### src/rtl/noc_pkg.sv
// noc_pkg: constants and types shared by the router node blocks of the 2x2 NoC.
//   DATA_WIDTH       default flit width
//   TAIL_BIT/HEAD_BIT/DST_LSB  flit field positions (dst_x at DST_LSB, dst_y above it)
//   DIR_W..DIR_L     output link index, also used by the input arbiter
//   state_e          output controller FSM states
//   dir_onehot()     direction index -> one-hot link vector (bit i = direction i)
package noc_pkg;

    localparam int DATA_WIDTH = 37;

    localparam int TAIL_BIT = 4;
    localparam int HEAD_BIT = 5;
    localparam int DST_LSB  = 6;

    localparam int NUM_DIRS = 5;

    localparam logic [2:0] DIR_W = 3'd0;
    localparam logic [2:0] DIR_S = 3'd1;
    localparam logic [2:0] DIR_E = 3'd2;
    localparam logic [2:0] DIR_N = 3'd3;
    localparam logic [2:0] DIR_L = 3'd4;

    typedef enum logic [2:0] {
        ST_IDLE  = 3'd0,
        ST_READ  = 3'd1,
        ST_LATCH = 3'd2,
        ST_REQ   = 3'd3,
        ST_REL   = 3'd4
    } state_e;

    function automatic logic [NUM_DIRS-1:0] dir_onehot(input logic [2:0] dir);
        logic [NUM_DIRS-1:0] oh;
        case (dir)
            DIR_W:   oh = 5'b00001;
            DIR_S:   oh = 5'b00010;
            DIR_E:   oh = 5'b00100;
            DIR_N:   oh = 5'b01000;
            DIR_L:   oh = 5'b10000;
            default: oh = 5'b00000;
        endcase
        return oh;
    endfunction

endpackage

### src/rtl/xy_route.sv
// xy_route: combinational XY (dimension-ordered) route selection for one node.
// X is resolved first, then Y; a destination equal to this node goes Local.
//   dst_x_i  in  COORD_W  destination X coordinate
//   dst_y_i  in  COORD_W  destination Y coordinate
//   dir_o    out 3        output direction (DIR_W..DIR_L)
module xy_route #(
    parameter int COORD_W = 1,
    parameter int MY_X    = 0,
    parameter int MY_Y    = 0
) (
    input  logic [COORD_W-1:0] dst_x_i,
    input  logic [COORD_W-1:0] dst_y_i,
    output logic [2:0]         dir_o
);
    import noc_pkg::*;

    localparam logic [COORD_W-1:0] MY_X_C = COORD_W'(MY_X);
    localparam logic [COORD_W-1:0] MY_Y_C = COORD_W'(MY_Y);

    // Unsigned compares: coordinates are plain mesh indices.
    always_comb begin
        dir_o = DIR_L;
        if (dst_x_i > MY_X_C) begin
            dir_o = DIR_E;
        end else if (dst_x_i < MY_X_C) begin
            dir_o = DIR_W;
        end else if (dst_y_i > MY_Y_C) begin
            dir_o = DIR_S;
        end else if (dst_y_i < MY_Y_C) begin
            dir_o = DIR_N;
        end
    end

endmodule

### src/rtl/out_port_ctrl.sv
// out_port_ctrl: output-side wormhole scheduler for one router node.
// Pops flits from the node input FIFO, XY-routes head flits, holds the chosen
// output link locked until the tail flit, and forwards each flit over a
// four-phase req/ack link.
//   clk, reset            clock; asynchronous active-high reset
//   empty, q              FIFO empty flag and read data (valid the cycle after rdreq)
//   rdreq                 FIFO pop pulse
//   DataOut               flit shared by all output links
//   Outr_{L,N,E,S,W}      link requests (at most one high)
//   Outw_{L,N,E,S,W}      link acknowledges from downstream
//   busy                  a packet route is open (head sent, tail not yet sent)
//   drop                  pulse when an unrouted non-head flit is discarded
//   dbg_state_o           current FSM state
//
// Link handshake (four-phase): Outr rises with DataOut valid; DataOut and Outr
// hold until the locked link's Outw is sampled high; Outr then falls and the
// controller waits for that Outw to be sampled low before taking the next flit.
module out_port_ctrl #(
    parameter int DATA_WIDTH = noc_pkg::DATA_WIDTH,
    parameter int COORD_W    = 1,
    parameter int MY_X       = 0,
    parameter int MY_Y       = 0
) (
    input  logic                  clk,
    input  logic                  reset,
    input  logic                  empty,
    input  logic [DATA_WIDTH-1:0] q,
    output logic                  rdreq,
    output logic [DATA_WIDTH-1:0] DataOut,
    output logic                  Outr_L,
    output logic                  Outr_N,
    output logic                  Outr_E,
    output logic                  Outr_S,
    output logic                  Outr_W,
    input  logic                  Outw_L,
    input  logic                  Outw_N,
    input  logic                  Outw_E,
    input  logic                  Outw_S,
    input  logic                  Outw_W,
    output logic                  busy,
    output logic                  drop,
    output noc_pkg::state_e       dbg_state_o
);
    import noc_pkg::*;

    state_e                state_q,    state_d;
    logic                  rdreq_q,    rdreq_d;
    logic [DATA_WIDTH-1:0] data_q,     data_d;
    logic [NUM_DIRS-1:0]   outr_q,     outr_d;
    logic [2:0]            lock_dir_q, lock_dir_d;
    logic                  locked_q,   locked_d;
    logic                  busy_q,     busy_d;
    logic                  drop_q,     drop_d;

    logic [2:0]            route_dir;
    logic [NUM_DIRS-1:0]   outw_v;
    logic                  ack_sel;
    logic                  q_head;
    logic                  q_tail;

    xy_route #(
        .COORD_W (COORD_W),
        .MY_X    (MY_X),
        .MY_Y    (MY_Y)
    ) u_route (
        .dst_x_i (q[DST_LSB +: COORD_W]),
        .dst_y_i (q[DST_LSB + COORD_W +: COORD_W]),
        .dir_o   (route_dir)
    );

    assign q_head = q[HEAD_BIT];
    assign q_tail = q[TAIL_BIT];

    // Bit i of the vector is direction i, matching dir_onehot().
    assign outw_v  = {Outw_L, Outw_N, Outw_E, Outw_S, Outw_W};
    // Only the locked link's acknowledge matters; the rest are ignored.
    assign ack_sel = |(outw_v & dir_onehot(lock_dir_q));

    always_comb begin
        state_d    = state_q;
        rdreq_d    = 1'b0;
        data_d     = data_q;
        outr_d     = outr_q;
        lock_dir_d = lock_dir_q;
        locked_d   = locked_q;
        busy_d     = busy_q;
        drop_d     = 1'b0;

        case (state_q)
            ST_IDLE: begin
                if (!empty) begin
                    rdreq_d = 1'b1;
                    state_d = ST_READ;
                end
            end

            ST_READ: begin
                state_d = ST_LATCH;
            end

            ST_LATCH: begin
                data_d = q;
                if (q_head) begin
                    // A head always re-routes, even over a lock left by a
                    // packet whose tail never arrived.
                    lock_dir_d = route_dir;
                    locked_d   = 1'b1;
                    busy_d     = !q_tail;
                    outr_d     = dir_onehot(route_dir);
                    state_d    = ST_REQ;
                end else if (locked_q) begin
                    outr_d  = dir_onehot(lock_dir_q);
                    state_d = ST_REQ;
                end else begin
                    drop_d  = 1'b1;
                    state_d = ST_IDLE;
                end
            end

            ST_REQ: begin
                if (ack_sel) begin
                    outr_d  = '0;
                    state_d = ST_REL;
                end
            end

            ST_REL: begin
                if (!ack_sel) begin
                    if (data_q[TAIL_BIT]) begin
                        locked_d = 1'b0;
                        busy_d   = 1'b0;
                    end
                    state_d = ST_IDLE;
                end
            end

            default: begin
                state_d = ST_IDLE;
            end
        endcase
    end

    always_ff @(posedge clk or posedge reset) begin
        if (reset) begin
            state_q    <= ST_IDLE;
            rdreq_q    <= 1'b0;
            data_q     <= '0;
            outr_q     <= '0;
            lock_dir_q <= DIR_W;
            locked_q   <= 1'b0;
            busy_q     <= 1'b0;
            drop_q     <= 1'b0;
        end else begin
            state_q    <= state_d;
            rdreq_q    <= rdreq_d;
            data_q     <= data_d;
            outr_q     <= outr_d;
            lock_dir_q <= lock_dir_d;
            locked_q   <= locked_d;
            busy_q     <= busy_d;
            drop_q     <= drop_d;
        end
    end

    assign rdreq       = rdreq_q;
    assign DataOut     = data_q;
    assign Outr_W      = outr_q[DIR_W];
    assign Outr_S      = outr_q[DIR_S];
    assign Outr_E      = outr_q[DIR_E];
    assign Outr_N      = outr_q[DIR_N];
    assign Outr_L      = outr_q[DIR_L];
    assign busy        = busy_q;
    assign drop        = drop_q;
    assign dbg_state_o = state_q;

endmodule

### config.mk
export PLATFORM = ihp-sg13g2
export DESIGN_NAME = out_port_ctrl
export DESIGN_NICKNAME = d
export VERILOG_FILES = /design/src/rtl/noc_pkg.sv /design/src/rtl/xy_route.sv /design/src/rtl/out_port_ctrl.sv
export SDC_FILE = /design/constraint.sdc
export NUM_CORES = 1
export LEC_CHECK = 0
export BUFFER_PORTS_ARGS = -buffer_cell sg13g2_buf_2
export CAP_MARGIN = 20
export CORE_MARGIN = 24
export CORE_UTILIZATION = 49
export DETAILED_ROUTE_END_ITERATION = 16
export PLACE_DENSITY = 0.83
export SLEW_MARGIN = 40
export SYNTH_ARGS = -nofsm -noshare
export SYNTH_HDL_FRONTEND = slang
export SYNTH_SLANG_ARGS = --single-unit
export TNS_END_PERCENT = 10
### constraint.sdc
create_clock -name clk -period 1.5 [get_ports clk]
set_clock_uncertainty 0.1 [all_clocks]
set_input_delay 0 -clock clk [delete_from_list [all_inputs] [get_ports clk]]
set_output_delay 0 -clock clk [all_outputs]
set_load 0.05 [all_outputs]
Word-level counts from Yosys, hierarchy flattened:

Cells that the tools add are included.
Widths: inputs -> output; s select.

* memories kept: 0
* output and inout bits: 48
* bits in latches: 0
* bits in registers: 52
* memory bits (writable): 0
* memory bits (read-only): 0
* logic and storage cells: 65
* input bits: 45

* equality and inequality tests: 18
* magnitude comparators: 2
* muxes and demuxes: 25
* divide/modulo/power cells: 0
* reductions and logical operators: 11
* add/subtract/negate cells: 0
* bitwise gates (word level): 1
* multiply operators: 0
* shifts and indexed selects: 0

Operators with widths (number)
* $pmux 5 s5: 2
* $eq 3x2->1 const B: 6
* $mux 3: 5
* $mux 5: 3
* $pmux 3 s5: 1
* $ne 2x2->1 const B: 5
* $pmux 5 s2: 1
* $eq 3x1->1 const B: 3
* $eq 3x3->1 const B: 3
* $logic_not 3->1: 3
* $mux 1: 9
* $reduce_and 3->1: 2
* $and 5x5->5: 1
* $reduce_or 5->1: 1
* $mux 2: 2
* $pmux 1 s2: 2
* $reduce_and 4->1: 1
* $reduce_bool 2->1: 2
* $ne 3x3->1 const B: 1
* $gt 1x1->1 const B: 2
* $reduce_and 2->1: 1
* $logic_not 1->1: 1

Logic depth before layout (Yosys ltp):

Gate-level depths: netlist of the first run.

* word-level depth: 7
* gate-level depth with buffers: 6

Hierarchy:

A second synthesis of the first run with hierarchy kept.

* cells, all modules: 166
* area total of the unflattened synthesis: 3996.9 sq um

Modules (own cells, without submodules)
* out_port_ctrl: cells an instance 163, area an instance 3969.7 sq um, times used 1
* xy_route: cells an instance 3, area an instance 27.2 sq um, times used 1

Least setup slack after synthesis of the first run:

Ideal clock, no wire load.

* kind: register -> register
* start: register state_q[2] (netlist: dbg_state_o[2])
* end: register data_q[10] (netlist: DataOut[10])
* library setup time: 0.123 ns
* cell stages (with the launch flop): 6
* data arrival time: 0.941 ns
* setup slack: 0.335 ns
* path through: dfrbpq_1 nand2b_2 nor2_2 buf_8 buf_8 mux2_1

* longest elaborated chain between the ends: 1

Ends and longest elaborated chain
* start, declared: RTL line out_port_ctrl.sv:46 `state_e state_q, state_d;`
* start signal, assigned: RTL line out_port_ctrl.sv:154 `state_q <= state_d;`
* $eq 3x2->1: RTL line out_port_ctrl.sv:89 `case (state_q)`
* end signal, assigned: RTL line out_port_ctrl.sv:156 `data_q <= data_d;`
* end, declared: RTL line out_port_ctrl.sv:48 `logic [DATA_WIDTH-1:0] data_q, data_d;`

Every way passes these cells.
A chain may end at the register's enable or synchronous reset.

Worst setup path after layout of the first run:

* start: register state_q[2] (netlist: dbg_state_o[2])
* end: register data_q[19] (netlist: DataOut[19])

Same word-level chain as after synthesis.

==> impl_metrics.json, run 1 <==
{
  "status": "finished clean",
  "crit_type": "reg2reg",
  "syn_area_per_cell_sq_um": 24.3,
  "cts_buffers": 9,
  "num_vias": 1795,
  "p_leak_nw": 188,
  "wire_per_inst_um": 30.7,
  "setup_viol_count_final": 0,
  "hpwl_um": 7060,
  "cts_root_buf": "buf_4",
  "whs_path_depth": 4,
  "synth-compound-area-share": 0.0492,
  "grt_busiest_layer": "Metal2",
  "required_ns": 1.51,
  "initial_utilization": 0.514,
  "layout.nets": 363,
  "cp-end-kind": "flip-flop",
  "ys_types": 28,
  "clock_path_buffers": 2,
  "cap_viol_max_count": 0,
  "use_metal2": 0.188,
  "pin_count": 93,
  "final_cell_mix": "buf_2, dfrbpq_1, dlygate4sd3_1",
  "cts_max_level": 3,
  "overflow": 0,
  "grt_pass1_wl_um": 14500,
  "drcViolationCount": 0,
  "synthFlopType": "dfrbpq_1",
  "relSlewSlack": 0.906,
  "final_max_slew_viol_count": 0,
  "grt_pass1_vias": 1914,
  "synth-seq-area-share": 0.628,
  "reg2reg_depth": 4,
  "holdPathEnd": "dbg_state_o[2]",
  "synth_xor_area_frac": 0,
  "ir_worst_vdd_mv": 9.56,
  "insertion_delay_ns": 0.23,
  "fp.dieH_um": 139,
  "reg2reg_to": "DataOut[19]",
  "area_delta_synth_final_pct": 40.8,
  "drtIter0Drc": 98,
  "first_pass_iters": 4,
  "clkTransAtPathRegs_ns": 0.05,
  "place_congestion": 0.581,
  "vias_per_cell": 5.61,
  "synth_comb_area_leader": "multiplexers",
  "syn_nets": 212,
  "postRouteAntennaNets": 0,
  "die_w_um": 139,
  "cts.sink_count": 52,
  "use_metal4": 0.00214,
  "period_share": 0.870,
  "taps": 0,
  "drive_gt1_frac": 0.341,
  "synth_mux_area_frac": 0.189,
  "cts_tree": "built",
  "hp-start": "Outw_W",
  "ys_ff_latch": 52,
  "portBuffers": 92,
  "syn-instance-count": 167,
  "arrival_ns": 1.32,
  "grt_max_degree": 9,
  "grt_util_all_layers": 0.0699,
  "grt_use_metal3": 0.100,
  "regToRegSetupSlack_ns": 0.19,
  "min_period_ns": 1.31,
  "setup_tns_ns": 0,
  "netlist_area_sq_um": 4050,
  "power.density_nw_per_um2": 1150,
  "dieArea_sq_um": 19300,
  "yosysWarnings": 1,
  "r2r_start": "dbg_state_o[2]",
  "final_area_sq_um": 5710,
  "synth_simple_gate_area_frac": 0.0877,
  "diodes": 0,
  "finalHoldViolations": 0,
  "cts_setup_buffers": 0,
  "drv_fanout": 0,
  "layout_commonest_cell": "buf_2",
  "hold_path.class": "in2reg",
  "core_sq_um": 7890,
  "dpl-instance-area_sq_um": 4900,
  "finalPower_w": 0.00654,
  "finalWirelength_um": 9840,
  "row_count": 23,
  "antenna_found_initial": 0,
  "cp_max_fo": 8,
  "worst_slew_pin_slew_ns": 0.236,
  "rsz0062_at_grt": "no",
  "cp-start-kind": "flip-flop",
  "fmax_mhz": 766
}
==> logic make-up after synthesis <==
family | Yosys count
DFF | 52
muxes | 41
and+or+nand+nor | 37
AOI/OAI and AO/OA | 20
buffers and inverters | 17
==> worst max-delay path: stages (launching register included) <==
cell,delay (ns)
dfrbpq_1,0.24
nand2b_2,0.18
nor2_2,0.20
buf_1,0.25
mux2_1,0.21
==> flip-flops by register name, summed over array words and instances, names as in the netlist <==
register and flops:
drop 1, lock_dir_q 3, dbg_state_o 3, DataOut 37
rdreq 1, busy 1, outr_q 5, locked_q 1
==> per-stage QoR <==
stage | utilization | hold slack (ns) | instances | setup slack [ns]
6_report | 0.723 | 0.0689 | 320 | 0.195
3_5_place_dp | 0.621 | 0.0383 | 267 | 0.209
5_1_grt | 0.723 | 0.0643 | 320 | 0.114
4_1_cts | 0.723 | 0.0544 | 320 | 0.191
2_1_floorplan | - | -0.0351 | 167 | 0.282
3_3_place_gp | 0.621 | 0.0473 | 267 | 0.272
==> cells in the mapped netlist (2+ instances only) <==
library cell	instances	area [sq um]
nor2_1	6	43.5
and2_1	5	45.4
nand2_2	2	21.8
buf_8	4	94.3
nor4_1	4	43.5
dfrbpq_1	52	2550
nand2_1	2	14.5
nor3_1	2	18.1
and3_1	2	25.4
nand3_1	4	36.3
nand2b_1	2	18.1
o21ai_1	8	72.6
a22oi_1	5	54.2
mux2_1	39	708
buf_2	3	27.2
inv_1	9	49.0
nor2b_1	3	27.2
a21oi_1	5	45.4
==> worst max-delay path by stage <==
| stage | startpoint | cells past startpoint | to | slack [ns] |
|---|---|---|---|---|
| 2_1_floorplan | reset | 1 | DataOut[0] | 0.28 |
| 3_3_place_gp | dbg_state_o[2] | 4 | DataOut[28] | 0.27 |
| 3_5_place_dp | dbg_state_o[2] | 4 | DataOut[19] | 0.21 |
| 4_1_cts | dbg_state_o[2] | 4 | DataOut[19] | 0.19 |
| 5_1_grt | dbg_state_o[2] | 4 | DataOut[20] | 0.11 |
| 6_report | dbg_state_o[2] | 4 | DataOut[19] | 0.19 |
==> cell type report <==
class	count	area, sq um
Clock buffer	9	131
Clock inverter	4	21.8
Fill cell	330	2180
Inverter	9	49.0
Multi-Input combinational cell	98	1320
Sequential cell	52	2550
Timing Repair Buffer	148	1640
==> report_power, final <==
part | total, W | internal, W | switching [W]
clock | 0.000516 | 0.000229 | 0.000287
sequential | 0.00311 | 0.00281 | 0.000298
combinational | 0.00292 | 0.00118 | 0.00173
==> metal layers <==
layer / wire length [um] / part of all wire / vias up
Metal5: 0 / 0 / -
Metal4: 212 / 0.022 / 0
Metal3: 4090 / 0.42 / 30
Metal2: 5540 / 0.56 / 831
Metal1: - / - / 934
==> timing repair <==
| action | in CTS | in global routing |
|---|---|---|
| hold endpoints to repair | 50 | 0 |
| hold buffers | 40 | 0 |
| gates resized for setup | 0 | 0 |
Power figures use the tool's default switching activity.
==> inputs of run 2 (changes only) <==
--- a/config.mk
+++ b/config.mk
@@ -8,9 +8,9 @@
 export BUFFER_PORTS_ARGS = -buffer_cell sg13g2_buf_2
 export CAP_MARGIN = 20
 export CORE_MARGIN = 24
-export CORE_UTILIZATION = 49
+export CORE_UTILIZATION = 53
 export DETAILED_ROUTE_END_ITERATION = 16
-export PLACE_DENSITY = 0.83
+export PLACE_DENSITY = 0.88
 export SLEW_MARGIN = 40
 export SYNTH_ARGS = -nofsm -noshare
 export SYNTH_HDL_FRONTEND = slang
==> constraint.sdc (replaced) <==
create_clock -name clk -period 1.53 [get_ports clk]
set_clock_uncertainty 0.1 [all_clocks]
set_input_delay 0 -clock clk [delete_from_list [all_inputs] [get_ports clk]]
set_output_delay 0 -clock clk [all_outputs]
set_load 0.05 [all_outputs]
==> run 2 against run 1 <==
Against the previous run: flip-flop and latch count did not move; clock power rose by 0.8%; die area fell by 5.0%; final area barely moved; first-iteration DRC count rose by 65%; critical endpoint is now DataOut[20]; highest routed layer is now Metal5.
==> impl_metrics.json, run 2 (same netlist as run 1, synthesis figures left out) <==
{
  "vias_per_cell": 5.80,
  "postRouteAntennaNets": 0,
  "arrival_ns": 1.24,
  "wire_per_inst_um": 33.3,
  "setup_viol_count_final": 0,
  "seqPwrFrac": 0.475,
  "power.density_nw_per_um2": 1130,
  "period_share": 0.800,
  "place_congestion": 0.562,
  "cts.sink_count": 52,
  "largest_reg_flops": 37,
  "core_sq_um": 7260,
  "worst_slew_pin_slew_ns": 0.401,
  "pin_count": 93,
  "p_leak_nw": 155,
  "portBuffers": 92,
  "fp.dieH_um": 135,
  "layout_commonest_cell": "buf_2",
  "cts_buffers": 9,
  "reg2reg_depth": 4,
  "drive_gt1_frac": 0.330,
  "power_switching_w": 0.00234,
  "crit_type": "reg2reg",
  "cts_max_level": 3,
  "cp_max_fo": 8,
  "taps": 0,
  "final_cell_mix": "buf_2, dfrbpq_1, dlygate4sd3_1",
  "grt_max_degree": 9,
  "die_w_um": 135,
  "first_pass_iters": 4,
  "required_ns": 1.55,
  "max_stage_delay_ns": 0.24,
  "final_max_slew_viol_count": 0,
  "hpwl_um": 7210,
  "final_area_sq_um": 5700,
  "hold_path.class": "in2reg",
  "switching_share": 0.364,
  "cts_tree": "built",
  "rsz0062_at_grt": "no",
  "worst-path-stages": 4,
  "setup_tns_ns": 0,
  "drtIter0Drc": 162,
  "cts_root_buf": "buf_4",
  "grt_pass1_wl_um": 15700,
  "p_int_w": 0.00410,
  "cp-end-kind": "flip-flop",
  "clock_path_buffers": 2,
  "cts_setup_buffers": 0,
  "cap_viol_max_count": 0,
  "insertion_delay_ns": 0.23,
  "finalHoldViolations": 0,
  "clkTransAtPathRegs_ns": 0.05,
  "finalWirelength_um": 10800,
  "whs_path_depth": 4,
  "num_vias": 1878,
  "grt_pass1_vias": 1912,
  "p_comb_frac": 0.444,
  "row_count": 22,
  "crit_chain": "nand2b_2, nor2_2, buf_1, mux2_1",
  "dpl-instance-area_sq_um": 4900,
  "grt_util_all_layers": 0.0817,
  "min_period_ns": 1.22,
  "diodes": 0,
  "initial_utilization": 0.558,
  "ir_worst_vdd_mv": 7.97,
  "status": "finished clean",
  "antenna_found_initial": 0,
  "relSlewSlack": 0.840,
  "layout.nets": 367,
  "drv_fanout": 0,
  "fmax_mhz": 817,
  "crit_slowest_cell": "buf_1",
  "cp-start-kind": "flip-flop",
  "dieArea_sq_um": 18300,
  "area_delta_synth_final_pct": 40.7,
  "pwr-share-clk": 0.081,
  "critPathTopFamily": "simple AND/OR/NAND/NOR gates",
  "overflow": 0,
  "drcViolationCount": 0,
  "cp_num_buf_inv": 1,
  "fill_cells": 245
}
## run 2: changes by cell type in the layout (fill, tap and decap cells not counted)
| cell | delta |
|---|---|
| buf_1 | +6 |
| buf_8 | -2 |
## run 2: final cells by class
type | count | area, sq um | share of cell area
inverter | 9 | 49.0 | 0.00859
multi-input combinational | 98 | 1320 | 0.232
clock buffer | 9 | 131 | 0.0229
clock inverter | 4 | 21.8 | 0.00382
sequential | 52 | 2550 | 0.447
timing repair buffer | 152 | 1630 | 0.286
## run 2: metrics by stage
| step | util | worst slack [ns] | std cells | total power (W) | hold slack, ns |
|---|---|---|---|---|---|
| after floorplan | - | 0.312 | 167 | 0.00514 | -0.0351 |
| after global placement | 0.674 | 0.386 | 271 | 0.00576 | 0.0462 |
| after detailed placement | 0.674 | 0.332 | 271 | 0.00581 | 0.0429 |
| after CTS | 0.785 | 0.316 | 324 | 0.00638 | 0.0485 |
| after global routing | 0.785 | 0.220 | 324 | 0.00670 | 0.0499 |
| final | 0.785 | 0.306 | 324 | 0.00644 | 0.0592 |
## run 2: worst paths after layout
check	startpoint	end	slack (ns)
max	dbg_state_o[2]	DataOut[20]	0.31
min	Outw_W	dbg_state_o[2]	0.06
max reg2reg	dbg_state_o[2]	DataOut[20]	0.31
min reg2reg	outr_q[2]	outr_q[2]	0.21
max in group asynchronous	reset	DataOut[3]	0.44
min in group asynchronous	reset	DataOut[16]	0.34
## run 2: worst min-delay path, stage by stage
cell	delay, ns
buf_2	0.06
mux4_1	0.19
nand2_2	0.05
a21oi_1	0.06
## run 2: power groups by stage
stage               logic [W]  registers (W)  clock network (W)
finish                0.00286        0.00306           0.000520
global route          0.00302        0.00311           0.000576
CTS                   0.00283        0.00303           0.000515
detailed placement    0.00276        0.00306                  0
global placement      0.00273        0.00303                  0
floorplan             0.00119        0.00396                  0
## run 2: layer usage
metal / up-vias / track usage / share of wire / wire length (um)
Metal5: - / 0 / 0.000093 / 1
Metal4: 2 / 0.00613 / 0.032 / 349
Metal3: 46 / 0.112 / 0.40 / 4370
Metal2: 881 / 0.223 / 0.56 / 6070
Metal1: 949 / - / - / -
## run 2: timing repair
| item | 4_1_cts | 5_1_grt |
|---|---|---|
| endpoints found under the hold margin | 48 | 0 |
| hold buffers | 40 | 0 |
| gates resized for setup | 0 | 0 |
==> inputs of run 3 (changes only) <==
--- a/config.mk
+++ b/config.mk
@@ -8,9 +8,9 @@
 export BUFFER_PORTS_ARGS = -buffer_cell sg13g2_buf_2
 export CAP_MARGIN = 20
 export CORE_MARGIN = 24
-export CORE_UTILIZATION = 53
+export CORE_UTILIZATION = 45
 export DETAILED_ROUTE_END_ITERATION = 16
-export PLACE_DENSITY = 0.88
+export PLACE_DENSITY = 0.8
 export SLEW_MARGIN = 40
 export SYNTH_ARGS = -nofsm -noshare
 export SYNTH_HDL_FRONTEND = slang
==> constraint.sdc (replaced) <==
create_clock -name clk -period 1.1 [get_ports clk]
set_clock_uncertainty 0.1 [all_clocks]
set_input_delay 0 -clock clk [delete_from_list [all_inputs] [get_ports clk]]
set_output_delay 0 -clock clk [all_outputs]
set_load 0.05 [all_outputs]
==> run 3 against run 2 <==
Against the previous run: clock-buffer cell count unchanged; power increased by 41%; maximum frequency grew 14%; register-to-register slack worse by 0.28 ns; flip-flop and latch count unchanged; worst setup slack got worse by 0.28 ns; combinational power increased by 46%; cell count grew 1.2%; hold slack gained 0.0078 ns; die area rose by 11%; global-route usage is 1.5 points lower; utilization down 11 points; largest cell class unchanged; highest routed layer is now Metal4.
==> impl_metrics.json, run 3 (same netlist as run 1, synthesis figures left out) <==
{
  "status": "finished clean",
  "ir_worst_vdd_mv": 8.52,
  "hpwl_um": 7270,
  "cp_max_fo": 4,
  "min_period_ns": 1.07,
  "initial_utilization": 0.473,
  "taps": 0,
  "layout.nets": 371,
  "crit_type": "reg2reg",
  "clock_path_buffers": 2,
  "portBuffers": 92,
  "whs_path_depth": 4,
  "reg2reg_depth": 6,
  "cts_buffers": 9,
  "grt_util_all_layers": 0.0668,
  "finalWirelength_um": 9930,
  "crit_chain": "nand2b_2, buf_4, nor3_2, buf_2, o21ai_1, a22oi_1",
  "pin_count": 93,
  "cts_max_level": 3,
  "place_ws_ns": -0.0133,
  "rsz0062_at_grt": "yes",
  "cap_viol_max_count": 0,
  "grt_max_degree": 9,
  "p_leak_nw": 223,
  "required_ns": 1.10,
  "layout_commonest_cell": "buf_2",
  "relSlewSlack": 0.903,
  "critPathTopFamily": "simple AND/OR/NAND/NOR gates",
  "vias_per_cell": 5.58,
  "hold_path.class": "in2reg",
  "cts_tree": "built",
  "num_vias": 1830,
  "setup_viol_count_final": 0,
  "holdPathEnd": "dbg_state_o[2]",
  "worst_slack_ns": 0.0291,
  "fp.dieH_um": 143,
  "cts.sink_count": 52,
  "clkTransAtPathRegs_ns": 0.05,
  "overflow": 0,
  "drv_fanout": 0,
  "setup_tns_ns": 0,
  "die_w_um": 143,
  "fmax_mhz": 934,
  "cts_root_buf": "buf_4",
  "diodes": 0,
  "grt_pass1_wl_um": 14600,
  "r2r_start": "dbg_state_o[2]",
  "max_stage_delay_ns": 0.18,
  "row_count": 24,
  "fill_cells": 390,
  "wire_per_inst_um": 30.3,
  "regToRegSetupSlack_ns": 0.03,
  "final_cell_mix": "buf_2, dfrbpq_1, dlygate4sd3_1",
  "final_max_slew_viol_count": 0,
  "largest_reg_flops": 37,
  "worst_slew_pin_slew_ns": 0.242,
  "first_pass_iters": 4,
  "reg2reg_to": "outr_q[4]",
  "dieArea_sq_um": 20400,
  "drtIter0Drc": 92,
  "antenna_found_initial": 0,
  "grt_pass1_vias": 1963,
  "area_delta_synth_final_pct": 43.2,
  "drcViolationCount": 0,
  "core_sq_um": 8580,
  "power.density_nw_per_um2": 1570,
  "whs_ns": 0.0670,
  "cp_num_buf_inv": 2,
  "finalHoldViolations": 0,
  "hp-start": "Outw_E",
  "place_congestion": 0.537,
  "insertion_delay_ns": 0.24,
  "cp-start-kind": "flip-flop",
  "drive_gt1_frac": 0.378,
  "postRouteAntennaNets": 0,
  "cp-end-kind": "flip-flop",
  "arrival_ns": 1.07,
  "period_share": 0.974,
  "crit_slowest_cell": "dfrbpq_1"
}
-- run 3: cell count changes in the layout (fill, tap and decap cells not counted), sizes merged --
| cell | before | now |
|---|---|---|
| buf | 121 | 125 |
-- run 3: per-layer routing --
layer / vias up / routed length, um / track usage
Metal4: 0 / 160 / 0.00276
Metal5: - / 0 / 0
Metal1: 954 / - / -
Metal2: 851 / 5250 / 0.165
Metal3: 25 / 4520 / 0.107
-- run 3: cell type report --
class                   count  area, sq um  area share
clock buffers               9          131      0.0225
multi-input cells          98         1330       0.228
flip-flops and latches     52         2550       0.439
inverters                   9         50.8     0.00875
clock inverters             4         21.8     0.00375
repair buffers            156         1730       0.297
-- run 3: worst min-delay path: stages --
cell and delay, ns:
buf_2 0.06, mux4_1 0.21, nand2_2 0.06, a21oi_1 0.06
-- run 3: how the worst max path moves through the flow --
stage / start / endpoint / depth (start not counted)
after floorplan: dbg_state_o[2] / DataOut[10] / 5
after global placement: dbg_state_o[2] / DataOut[10] / 4
after detailed placement: dbg_state_o[2] / DataOut[35] / 4
after CTS: dbg_state_o[2] / DataOut[9] / 5
after global routing: dbg_state_o[2] / outr_q[4] / 6
final: dbg_state_o[2] / outr_q[4] / 6
-- run 3: what timing repair did --
item / CTS / global route
setup buffers: 0 / 1
gates resized for setup: 1 / 7
endpoints found under the setup margin: 9 / 23
hold buffers: 40 / 0
pin swaps: 1 / 2
endpoints found under the hold margin: 48 / 0
-- run 3: power by group --
part           switching (W)  total (W)  internal (W)
combinational        0.00246    0.00418       0.00172
clock               0.000418   0.000731      0.000313
sequential          0.000351    0.00419       0.00384
-- run 3: stage by stage --
step | utilization | cell area (sq um) | cells | total power (W)
after floorplan | - | 4060 | 167 | 0.00715
after global placement | 0.579 | 4970 | 274 | 0.00815
after detailed placement | 0.579 | 4970 | 274 | 0.00825
after CTS | 0.673 | 5780 | 327 | 0.00907
after global routing | 0.677 | 5810 | 328 | 0.00950
final | 0.677 | 5810 | 328 | 0.00910
